==> src/rtl/uplink_arbiter.sv <==
// Round-robin uplink arbiter: shares one group-router injection port among NUM_REQ leaf NIs,
// with bounded burst locking. Define ARB_STATS_EN to enable per-requester grant counters.
module uplink_arbiter #(
    parameter int DATA_W    = 16,
    parameter int NUM_REQ   = 4,
    parameter int MAX_BURST = 4
) (
    input  logic                        clk,
    input  logic                        reset,
    input  logic [NUM_REQ*DATA_W-1:0]   req_data_in,
    input  logic [NUM_REQ-1:0]          req_valid_in,
    input  logic [NUM_REQ-1:0]          req_lock_in,
    output logic [NUM_REQ-1:0]          req_ready_out,
    output logic [DATA_W-1:0]           up_data_out,
    output logic                        up_valid_out,
    input  logic                        up_ready_in,
    output logic [$clog2(NUM_REQ)-1:0]  grant_id_out,
    output logic                        locked_out,
    output logic [NUM_REQ*16-1:0]       grant_count_out
);
    localparam int IDW = $clog2(NUM_REQ);
    localparam int BCW = $clog2(MAX_BURST) + 1;

    typedef enum logic {S_IDLE, S_LOCKED} state_t;

    state_t             state_q, state_d;
    logic [IDW-1:0]     owner_q, owner_d;
    logic [BCW-1:0]     burst_q, burst_d;
    logic [IDW-1:0]     rr_q, rr_d;
    logic [DATA_W-1:0]  up_data_q;
    logic               up_valid_q;
    logic [IDW-1:0]     up_id_q;

    logic               can_load, hold, found, xfer;
    logic [IDW-1:0]     base, win, idx;
    logic [NUM_REQ-1:0] eligible;
    logic [BCW-1:0]     burst_inc;

    // A LOCKED owner that has dropped its lock falls back to IDLE rules this same cycle,
    // searching from owner+1.
    always_comb begin
        can_load  = !up_valid_q || up_ready_in;
        hold      = (state_q == S_LOCKED) && req_lock_in[owner_q];
        base      = (state_q == S_LOCKED) ? IDW'(owner_q + 1'b1) : rr_q;
        eligible  = hold ? (req_valid_in & (NUM_REQ'(1) << owner_q)) : req_valid_in;
        found     = 1'b0;
        win       = '0;
        idx       = '0;
        for (int k = 0; k < NUM_REQ; k++) begin
            idx = IDW'(32'(base) + k);
            if (!found && eligible[idx]) begin
                found = 1'b1;
                win   = idx;
            end
        end
        xfer          = found && can_load && reset;
        req_ready_out = xfer ? (NUM_REQ'(1) << win) : '0;
        burst_inc     = burst_q + 1'b1;

        state_d = state_q;
        owner_d = owner_q;
        burst_d = burst_q;
        rr_d    = rr_q;
        if (hold) begin
            if (xfer) begin
                if (burst_inc == BCW'(MAX_BURST)) begin
                    state_d = S_IDLE;
                    burst_d = '0;
                    rr_d    = IDW'(owner_q + 1'b1);
                end else begin
                    burst_d = burst_inc;
                end
            end
        end else begin
            state_d = S_IDLE;
            burst_d = '0;
            rr_d    = base;
            if (xfer) begin
                if (req_lock_in[win] && (MAX_BURST > 1)) begin
                    state_d = S_LOCKED;
                    owner_d = win;
                    burst_d = BCW'(1);
                end else begin
                    rr_d = IDW'(win + 1'b1);
                end
            end
        end
    end

    always_ff @(posedge clk) begin
        if (!reset) begin
            state_q    <= S_IDLE;
            owner_q    <= '0;
            burst_q    <= '0;
            rr_q       <= '0;
            up_data_q  <= '0;
            up_valid_q <= 1'b0;
            up_id_q    <= '0;
        end else begin
            state_q <= state_d;
            owner_q <= owner_d;
            burst_q <= burst_d;
            rr_q    <= rr_d;
            if (xfer) begin
                up_data_q  <= req_data_in[win*DATA_W +: DATA_W];
                up_valid_q <= 1'b1;
                up_id_q    <= win;
            end else if (up_ready_in) begin
                up_valid_q <= 1'b0;
            end
        end
    end

    assign up_data_out  = up_data_q;
    assign up_valid_out = up_valid_q;
    assign grant_id_out = up_id_q;
    assign locked_out   = (state_q == S_LOCKED);

`ifdef ARB_STATS_EN
    logic [NUM_REQ-1:0][15:0] cnt_q;

    always_ff @(posedge clk) begin
        for (int i = 0; i < NUM_REQ; i++) begin
            if (!reset)
                cnt_q[i] <= '0;
            else if (xfer && win == IDW'(i) && cnt_q[i] != 16'hFFFF)
                cnt_q[i] <= cnt_q[i] + 16'd1;
        end
    end

    assign grant_count_out = cnt_q;
`else
    assign grant_count_out = '0;
`endif

endmodule

==> config.mk <==
export PLATFORM = ihp-sg13g2
export DESIGN_NAME = uplink_arbiter
export DESIGN_NICKNAME = d
export VERILOG_FILES = /design/src/rtl/uplink_arbiter.sv
export SDC_FILE = /design/constraint.sdc
export NUM_CORES = 1
export LEC_CHECK = 0
export BUFFER_PORTS_ARGS = -buffer_cell sg13g2_buf_4
export CAP_MARGIN = 20
export CORE_UTILIZATION = 45
export CTS_CLUSTER_DIAMETER = 100
export DETAILED_ROUTE_END_ITERATION = 16
export GPL_TIMING_DRIVEN = 0
export HOLD_SLACK_MARGIN = 0.06
export PLACE_DENSITY = 0.89
export SYNTH_ARGS = -nofsm -noshare
export SYNTH_HDL_FRONTEND = slang
export SYNTH_SLANG_ARGS = --single-unit
export TNS_END_PERCENT = 30
==> constraint.sdc <==
create_clock -name clk -period 2.1 [get_ports clk]
set_input_delay 0.42 -clock clk [delete_from_list [all_inputs] [get_ports clk]]
set_output_delay 0.42 -clock clk [all_outputs]
set_load 0.01 [all_outputs]
==> results.json, run 1 <==
{
  "layout_commonest_cell": "buf_1",
  "n_tap_cell": 0,
  "syn2layout_area_growth_pct": 71.69,
  "crit_required_ps": 1680,
  "antenna_cells": 0,
  "final_cell_area_mm2": 0.006735,
  "vias_per_cell": 4.954,
  "synthCells": 268,
  "dp_hpwl_mm": 9.897,
  "peakVddDrop_v": 0.003096,
  "min_period_over_period_pct": 103.7,
  "synth_area_mm2": 0.003923,
  "dr_wl_metal3_mm": 5.114,
  "slew_headroom_pct": 90.34,
  "htree_levels": 2,
  "drv_fanout": 0,
  "synth_area_per_cell_um2": 14.64,
  "setup_viol": 2,
  "cts.sinks": 27,
  "via_count": 2566,
  "cp_data_arrival_time_ps": 1760,
  "critical-path-slowest-cell": "dfrbpq_2",
  "dr_wl_metal4_um": 882,
  "ys_seq_elements": 27,
  "row_count": 24,
  "cpPeakStageDelay_ps": 220,
  "grt_pass1_vias": 2603,
  "wl_mm": 13.24,
  "seq_area_frac_synth_pct": 33.72,
  "port_buffers": 97,
  "hold_class": "reg2reg",
  "worst_slew_pin_slew_ps": 242.2,
  "r2r_start": "owner_q[0]",
  "status": "finished, violations left",
  "routedWlPerCell_um": 25.57,
  "end_kind": "output pin",
  "grt_max_degree": 9,
  "clkTransAtPathRegs_ps": 50,
  "final_nets": 594,
  "power_leakage_nw": 167.8,
  "synth_cell_types": 29,
  "grt_use_total_pct": 10.73,
  "final_cell_mix": "buf_1, buf_4, tielo, nand2_1, tiehi",
  "drt_iter0_drc": 131,
  "ys_warn_count": 1,
  "critPathLaunch": "owner_q[0]",
  "final.min_clock_period_ps": 2177,
  "drc": 0,
  "cp_cell_sequence": "buf_2 -> a21oi_2 -> a221oi_1 -> nand2b_1 -> nand4_1 -> buf_1 -> and3_2 -> buf_8 -> buf_16 -> buf_16 -> buf_16 -> and3_1 -> buf_8",
  "place_congestion": 0.5837,
  "rsz0062_at_grt": "yes",
  "fmax_mhz": 459.3,
  "initial_core_util_pct": 46.68,
  "ios": 163,
  "dp.cells": 466,
  "crit_top_cell": "buf_16",
  "cts.path.max_buffers": 2,
  "die-width_um": 128.4,
  "hold_start": "burst_q[2]",
  "placed_area_mm2": 0.006064,
  "cap_violations": 0,
  "worstSkewPairLatency_ps": 200,
  "cts_root_buf": "buf_4",
  "hold_viol_final": 0,
  "crit_fanout": 5,
  "synthFlopType": "dfrbpq_1",
  "fin_ws_ps": -77.29,
  "antenna_found_initial": 0,
  "critPathTopFamily": "buffers and inverters",
  "first_pass_iters": 4,
  "cts_made_buffers": 5,
  "holdBufCountCts": 0,
  "path_buf_inv": 7,
  "instances_no_fill": 518,
  "drt.antenna.violating_nets": 0,
  "grt_pass1_wl_mm": 19.02,
  "core_area_mm2": 0.008404,
  "critical_path_class": "reg2out",
  "hold_slack_ps": 303.0,
  "final_max_slew_viol_count": 0,
  "violations": "negative setup slack",
  "drt-metal2-wl_mm": 7.246,
  "fill_cells": 333,
  "skew_ps": 3.859,
  "grt.overflow.total": 0,
  "cts_tree": "built",
  "powerDensity_mw_per_mm2": 364.7,
  "dieArea_mm2": 0.01648,
  "die_h_um": 128.4,
  "startpoint_type": "register",
  "drive_gt1_share_pct": 26.45
}
-- layout make-up --
| type | count | area, µm² | area share [%] |
|---|---|---|---|
| plain buffers | 77 | 635.0 | 9.429 |
| clock buffers | 5 | 72.58 | 1.078 |
| multi-input cells | 150 | 1949 | 28.93 |
| flip-flops and latches | 27 | 1326 | 19.69 |
| clock inverters | 1 | 5.443 | 0.08082 |
| repair buffers | 157 | 2030 | 30.15 |
| inverters | 10 | 56.25 | 0.8351 |
| tie cells | 91 | 660.4 | 9.806 |
-- per-stage QoR --
stage / util, % / setup slack (ps) / setup TNS [ps] / power (mW)
floorplan: - / 145.1 / 0 / 1.675
global placement: 71.11 / -257.8 / -502.6 / 1.998
detailed placement: 72.15 / -460.5 / -3171 / 2.049
CTS: 78.82 / -31.47 / -31.47 / 2.373
global route: 80.14 / -202.4 / -667.0 / 2.583
finish: 80.14 / -77.29 / -114.5 / 2.456
-- flip-flops by register name, summed over array words and instances, names as in the netlist --
register	cells
up_valid_out	1
locked_out	1
rr_q	2
up_data_out	16
burst_q	3
owner_q	2
grant_id_out	2
-- cells in the mapped netlist (3+ instances only) --
cell type / instances / share of area, %
buf_1: 73 / 14
nand2_1: 40 / 7.4
dfrbpq_1: 27 / 34
o21ai_1: 23 / 5.3
mux4_1: 18 / 17
a21oi_1: 11 / 2.5
inv_1: 10 / 1.4
and3_1: 7 / 2.3
nand2b_1: 6 / 1.4
nand3_1: 6 / 1.4
nor2_1: 6 / 1.1
and2_1: 5 / 1.2
nor2b_1: 5 / 1.2
a221oi_1: 4 / 1.5
nand4_1: 4 / 1.1
buf_2: 3 / 0.69
mux2_1: 3 / 1.4
xor2_1: 3 / 1.1
-- cells by family after synthesis --
group / share of synthesized area (%)
muxes: 18.87
other: 0.3700
AOI/OAI and AO/OA: 10.68
buffers and inverters: 16.93
DFF: 33.72
xor gates and xnor gates: 1.480
and+or+nand+nor: 17.95
-- power by group --
part           switching [mW]  total (mW)  internal, mW
clock                   0.114       0.204        0.0897
combinational           0.541        1.33         0.787
sequential             0.0531       0.924         0.871
-- tightest hold or removal path, cell delays in order (launching register included) --
cell and delay [ps]:
dfrbpq_1 180, inv_1 40, nor4_1 50
-- path summary, 6_finish.rpt --
check,cells after the start,slack [ps],to
worst max register to register,14,100,owner_q[0]
worst min register to register,2,300,burst_q[2]
worst max-delay path,13,-80,req_ready_out[3]
worst min-delay path,2,300,burst_q[2]
-- metal layers --
| metal | GRT usage [%] | vias to the layer above | part of all wire (%) |
|---|---|---|---|
| Metal5 | 0 | - | 0 |
| Metal2 | 30.26 | 1145 | 55 |
| Metal1 | - | 1310 | - |
| Metal4 | 0.6105 | 0 | 6.7 |
| Metal3 | 14.11 | 111 | 39 |
-- timing repair --
item	in CTS	in global routing
gates resized for setup	31	17
endpoints found under the hold margin	0	0
endpoints found under the setup margin	16	17
setup buffers	54	16
pin swaps	13	12
Note: power is estimated with default switching activity, not from simulation.
==> run 2, diff against run 1 <==
CAP_MARGIN = unset   (was 20)
RECOVER_POWER = 25   (was unset)
==> run 2 against run 1 <==
  * The flow still finishes with violations (negative setup slack)
  * Cell count unchanged
  * Setup slack improved by 6.1 ps
  * Total power fell by 1.4%
  * Flip-flop and latch count unchanged
  * Via count hardly changed
  * Largest cell class unchanged
==> results.json, run 2 (synthesis results as in run 1) <==
{
  "register_area_mm2": 0.001326,
  "end_kind": "output pin",
  "syn2layout_area_growth_pct": 70.40,
  "powerDensity_mw_per_mm2": 362.4,
  "cts_tree": "built",
  "worst_slew_pin_slew_ps": 234.0,
  "grt_use_total_pct": 10.73,
  "fill_cells": 338,
  "grt_pass1_wl_mm": 19.02,
  "utilization_pct": 79.53,
  "multi_input_area_mm2": 0.001949,
  "antenna_found_initial": 0,
  "routedWlPerCell_um": 25.52,
  "grt.overflow.total": 0,
  "drv_fanout": 0,
  "cts_made_buffers": 5,
  "hold_viol_final": 0,
  "largest_register_ff_count": 16,
  "dr_wl_metal4_um": 940,
  "dp_hpwl_mm": 9.897,
  "cts.path.max_buffers": 2,
  "cap_violations": 0,
  "skew_ps": 2.872,
  "fin_ws_ps": -71.16,
  "worstHoldEndpoint": "up_data_out[2]",
  "min_period_over_period_pct": 103.4,
  "final_cell_mix": "buf_1, buf_4, tielo, nand2_1, tiehi",
  "status": "finished, violations left",
  "critPathLaunch": "req_lock_in[2]",
  "wl_mm": 13.22,
  "dieArea_mm2": 0.01648,
  "post-place-ws_ps": -460.5,
  "port_buffers": 97,
  "die_h_um": 128.4,
  "drt-metal2-wl_mm": 7.164,
  "hold_start": "up_data_out[2]",
  "first_pass_iters": 4,
  "final_nets": 594,
  "layout_commonest_cell": "buf_1",
  "worstSkewPairLatency_ps": 200,
  "grt_pass1_vias": 2603,
  "die-width_um": 128.4,
  "whs_path_depth": 2,
  "drt.antenna.violating_nets": 0,
  "n_tap_cell": 0,
  "dp.cells": 466,
  "instances_no_fill": 518,
  "hold_slack_ps": 295.3,
  "drive_gt1_share_pct": 24.32,
  "fmax_mhz": 460.6,
  "grt_max_degree": 9,
  "startpoint_type": "input pin",
  "dr_wl_metal3_mm": 5.112,
  "row_count": 24,
  "critical_path_class": "in2out",
  "crit_required_ps": 1680,
  "rrSetupSlack_ps": 100,
  "cts.sinks": 27,
  "drc": 0,
  "cts_root_buf": "buf_4",
  "initial_core_util_pct": 46.68,
  "place_congestion": 0.5837,
  "setup_viol": 2,
  "violations": "negative setup slack",
  "final.min_clock_period_ps": 2171,
  "final_max_slew_viol_count": 0,
  "ios": 163,
  "power_leakage_nw": 168.2,
  "antenna_cells": 0,
  "htree_levels": 2,
  "core_area_mm2": 0.008404,
  "r2r_start": "owner_q[0]",
  "fin_total_pwr_mw": 2.423,
  "cp_data_arrival_time_ps": 1750,
  "drt_iter0_drc": 129,
  "vias_per_cell": 4.952,
  "clkTransAtPathRegs_ps": 50,
  "via_count": 2565,
  "slew_headroom_pct": 90.67,
  "hold_class": "reg2reg",
  "rsz0062_at_grt": "yes",
  "r2r_cells": 14,
  "crit_fanout": 5,
  "regToRegEndpoint": "owner_q[0]",
  "peakVddDrop_v": 0.002281
}
==> run 2: changes by cell type in the layout (fill, tap and decap cells not counted) <==
cell,delta
buf_4,-11
buf_1,+7
dlygate4sd2_1,+4
==> run 2: what timing repair did <==
item	4_1_cts	5_1_grt
setup endpoints to repair	16	17
pin swaps	13	12
setup buffers	54	16
hold buffers	0	0
cloned	0	0
endpoints found under the hold margin	0	0
gates resized for setup	31	17
==> run 2: metal layers <==
| layer | global-route usage, % | vias up | part of all wire (%) |
|---|---|---|---|
| Metal5 | 0 | - | 0 |
| Metal4 | 0.6105 | 0 | 7.1 |
| Metal3 | 14.11 | 114 | 39 |
| Metal2 | 30.26 | 1143 | 54 |
| Metal1 | - | 1308 | - |
==> run 2: area by class of cell <==
class	count	area share, %
Timing Repair Buffer	157	29.61
Multi-Input combinational cell	150	29.15
Sequential cell	27	19.84
Tie cell	91	9.881
Buffer	77	9.501
Clock buffer	5	1.086
Inverter	10	0.8415
Clock inverter	1	0.08143
==> run 2: report_power, final <==
| part | switching [mW] | internal, mW |
|---|---|---|
| clock network | 0.111 | 0.0896 |
| registers | 0.0483 | 0.871 |
| logic | 0.544 | 0.759 |
==> run 2: through the flow <==
step	area [µm²]	TNS, ps
6_report	6684	-95.58
5_1_grt	6684	-667.0
4_1_cts	6624	-31.47
3_5_place_dp	6064	-3171
3_3_place_gp	5977	-502.6
2_1_floorplan	4569	0
==> run 2: how the worst max path moves through the flow <==
| stage | end | slack, ps | depth (start not counted) |
|---|---|---|---|
| 6_report | req_ready_out[3] | -70 | 13 |
| 5_1_grt | req_ready_out[3] | -200 | 13 |
| 4_1_cts | req_ready_out[3] | -30 | 12 |
| 3_5_place_dp | req_ready_out[3] | -460 | 13 |
| 3_3_place_gp | req_ready_out[3] | -260 | 11 |
| 2_1_floorplan | req_ready_out[3] | 150 | 9 |
==> run 2: critical path: stages <==
cell and delay, ps:
buf_8 50, nand2b_1 120, a221oi_1 180, nand2b_1 120
nand4_1 160, buf_1 120, and3_2 110, buf_8 80
buf_16 70, buf_16 70, buf_16 70, and3_1 90
buf_8 80
==> run 3, diff against run 2 <==
ABC_AREA = 1   (was unset)
SKIP_CTS_REPAIR_TIMING = 1   (was unset)
==> run 3 against run 2 <==
  * The flow still finishes with violations (negative setup slack)
  * Combinational power increased by 65%
  * Design area is 0.60% higher
  * Sequential power is 9.9% higher
  * Die area is 0.67% lower
  * Total power up 39%
  * Critical path type unchanged
  * Critical endpoint is now req_ready_out[0]
==> results.json, run 3 <==
{
  "worst_slew_pin_slew_ps": 190.6,
  "p_clk_share_pct": 5.9,
  "peakVddDrop_v": 0.005104,
  "wl_mm": 13.57,
  "pwr-share-comb_pct": 64.0,
  "final_nets": 666,
  "cpPeakStageDelay_ps": 140,
  "switchingPower_mw": 1.316,
  "crit_top_cell": "nand2_2",
  "fin_total_pwr_mw": 3.359,
  "ios": 163,
  "synth_cell_types": 26,
  "cts_root_buf": "buf_4",
  "hold_viol_final": 0,
  "row_count": 24,
  "p_int_mw": 2.043,
  "grt_use_total_pct": 9.995,
  "status": "finished, violations left",
  "fin_ws_ps": -70.03,
  "vias_per_cell": 4.853,
  "violations": "negative setup slack",
  "min_period_over_period_pct": 103.3,
  "die_h_um": 127.9,
  "whs_path_depth": 2,
  "critical_path_class": "in2out",
  "cp_data_arrival_time_ps": 1750,
  "synthFlopType": "dfrbpq_1",
  "setup_viol": 7,
  "fmax_mhz": 460.8,
  "dr_wl_metal3_mm": 5.459,
  "drt_iter0_drc": 232,
  "synth_area_per_cell_um2": 11.67,
  "ys_seq_elements": 27,
  "die-width_um": 127.9,
  "post-place-ws_ps": -342.4,
  "worstSkewPairLatency_ps": 190,
  "final.min_clock_period_ps": 2170,
  "power_leakage_nw": 155.0,
  "antenna_found_initial": 0,
  "cts_tree": "built",
  "grt_max_degree": 9,
  "instances_no_fill": 590,
  "end_kind": "output pin",
  "final_cell_area_mm2": 0.006724,
  "dr_wl_metal4_um": 833,
  "port_buffers": 97,
  "cts_made_buffers": 5,
  "r2r_cells": 23,
  "initial_core_util_pct": 46.24,
  "core_area_mm2": 0.008404,
  "skew_ps": 5.593,
  "drt.antenna.violating_nets": 0,
  "synth_area_leader_cell": "dfrbpq_1",
  "first_pass_iters": 4,
  "drt-metal2-wl_mm": 7.280,
  "final_cell_mix": "buf_1, buf_4, nand2_1, tielo, tiehi",
  "crit_fanout": 8,
  "routedWlPerCell_um": 23.01,
  "powerDensity_mw_per_mm2": 499.5,
  "ys_top_cells_by_area": "dfrbpq_1, nand2_1, buf_1, a21oi_1, a221oi_1",
  "synthCells": 333,
  "drc": 0,
  "ys_warn_count": 1,
  "drv_fanout": 0,
  "dp_hpwl_mm": 10.53,
  "cts.sinks": 27,
  "dp.cells": 532,
  "grt_pass1_wl_mm": 18.09,
  "cp_cell_sequence": "buf_4 -> nor2b_2 -> nor2_2 -> nand2_2 -> nand3_1 -> nand3_1 -> buf_1 -> a21oi_2 -> nor2_2 -> nand2_2 -> nand2_2 -> nand2_2 -> nand2_2 -> nor3_2 -> buf_4",
  "crit_required_ps": 1680,
  "sequentialPowerShare_pct": 30.1,
  "clkTransAtPathRegs_ps": 50,
  "via_count": 2863,
  "synth_area_mm2": 0.003886,
  "cts.path.max_buffers": 2,
  "seq_area_frac_synth_pct": 34.03,
  "htree_levels": 2,
  "placed_area_mm2": 0.006035,
  "largest_register_ff_count": 16,
  "syn2layout_area_growth_pct": 73.02,
  "final_max_slew_viol_count": 0,
  "synth_top_area_share_pct": 34.03,
  "n_tap_cell": 0,
  "highest_layer": "Metal4",
  "grt.overflow.total": 0,
  "dieArea_mm2": 0.01637,
  "p_sw_share_pct": 39.19,
  "place_congestion": 0.6065,
  "yosysMostFrequentCell": "nand2_1",
  "startpoint_type": "input pin",
  "cap_violations": 0,
  "synth_commonest_cells": "nand2_1, buf_1, a21oi_1, dfrbpq_1, nand3_1",
  "antenna_cells": 0,
  "rsz0062_at_grt": "yes",
  "hold_class": "reg2reg",
  "layout_commonest_cell": "buf_1",
  "utilization_pct": 80.01,
  "grt_pass1_vias": 2608,
  "critical-path-slowest-cell": "nand3_1",
  "slew_headroom_pct": 92.40,
  "drive_gt1_share_pct": 26.44
}
## run 3: critical path: cells and delay by family
family	cells	cell delay, ps
buffers and inverters	3	280
AND/OR/NAND/NOR	11	960
AO/OA/AOI/OAI	1	90
## run 3: final timing paths
check / endpoint / slack, ps / startpoint
worst min register to register: burst_q[2] / 280 / burst_q[2]
worst max register to register: owner_q[0] / 0 / owner_q[0]
worst min-delay path: burst_q[2] / 280 / burst_q[2]
worst max-delay path: req_ready_out[0] / -70 / req_lock_in[2]
## run 3: cell type report
class	count	area, µm²
tie cells	91	660.4
plain buffers	73	551.6
fillers	391	1680
repair buffers	163	2005
inverters	21	134.3
multi-input cells	209	1967
clock inverters	1	5.443
clock buffers	5	72.58
flip-flops and latches	27	1328
## run 3: cells by family after synthesis
| family | count (synthesis) | synth area share, % |
|---|---|---|
| DFF | 27 | 34.03 |
| and+or+nand+nor | 144 | 30.72 |
| buffers and inverters | 95 | 17.23 |
| other | 2 | 0.3735 |
| AOI/OAI and AO/OA | 64 | 17.27 |
| xor gates and xnor gates | 1 | 0.3735 |
## run 3: through the flow
step | TNS (ps) | hold WS (ps)
5_1_grt | -3365 | 317.0
4_1_cts | -4610 | 287.7
3_5_place_dp | -5024 | 272.3
2_1_floorplan | 0 | 254.0
6_report | -235.9 | 282.3
3_3_place_gp | -1049 | 265.7
## run 3: power groups by stage
stage | Combinational [mW] | Clock, mW | Sequential [mW]
global route | 2.34 | 0.218 | 1.03
floorplan | 0.902 | 0 | 1.04
finish | 2.15 | 0.198 | 1.01
detailed placement | 1.54 | 0 | 1.02
CTS | 1.55 | 0.202 | 1.01
global placement | 1.45 | 0 | 1.02
## run 3: routing by layer
layer,global-route usage [%],vias up
Metal5,0,-
Metal4,0,0
Metal3,15.27,137
Metal2,25.96,1238
Metal1,-,1488
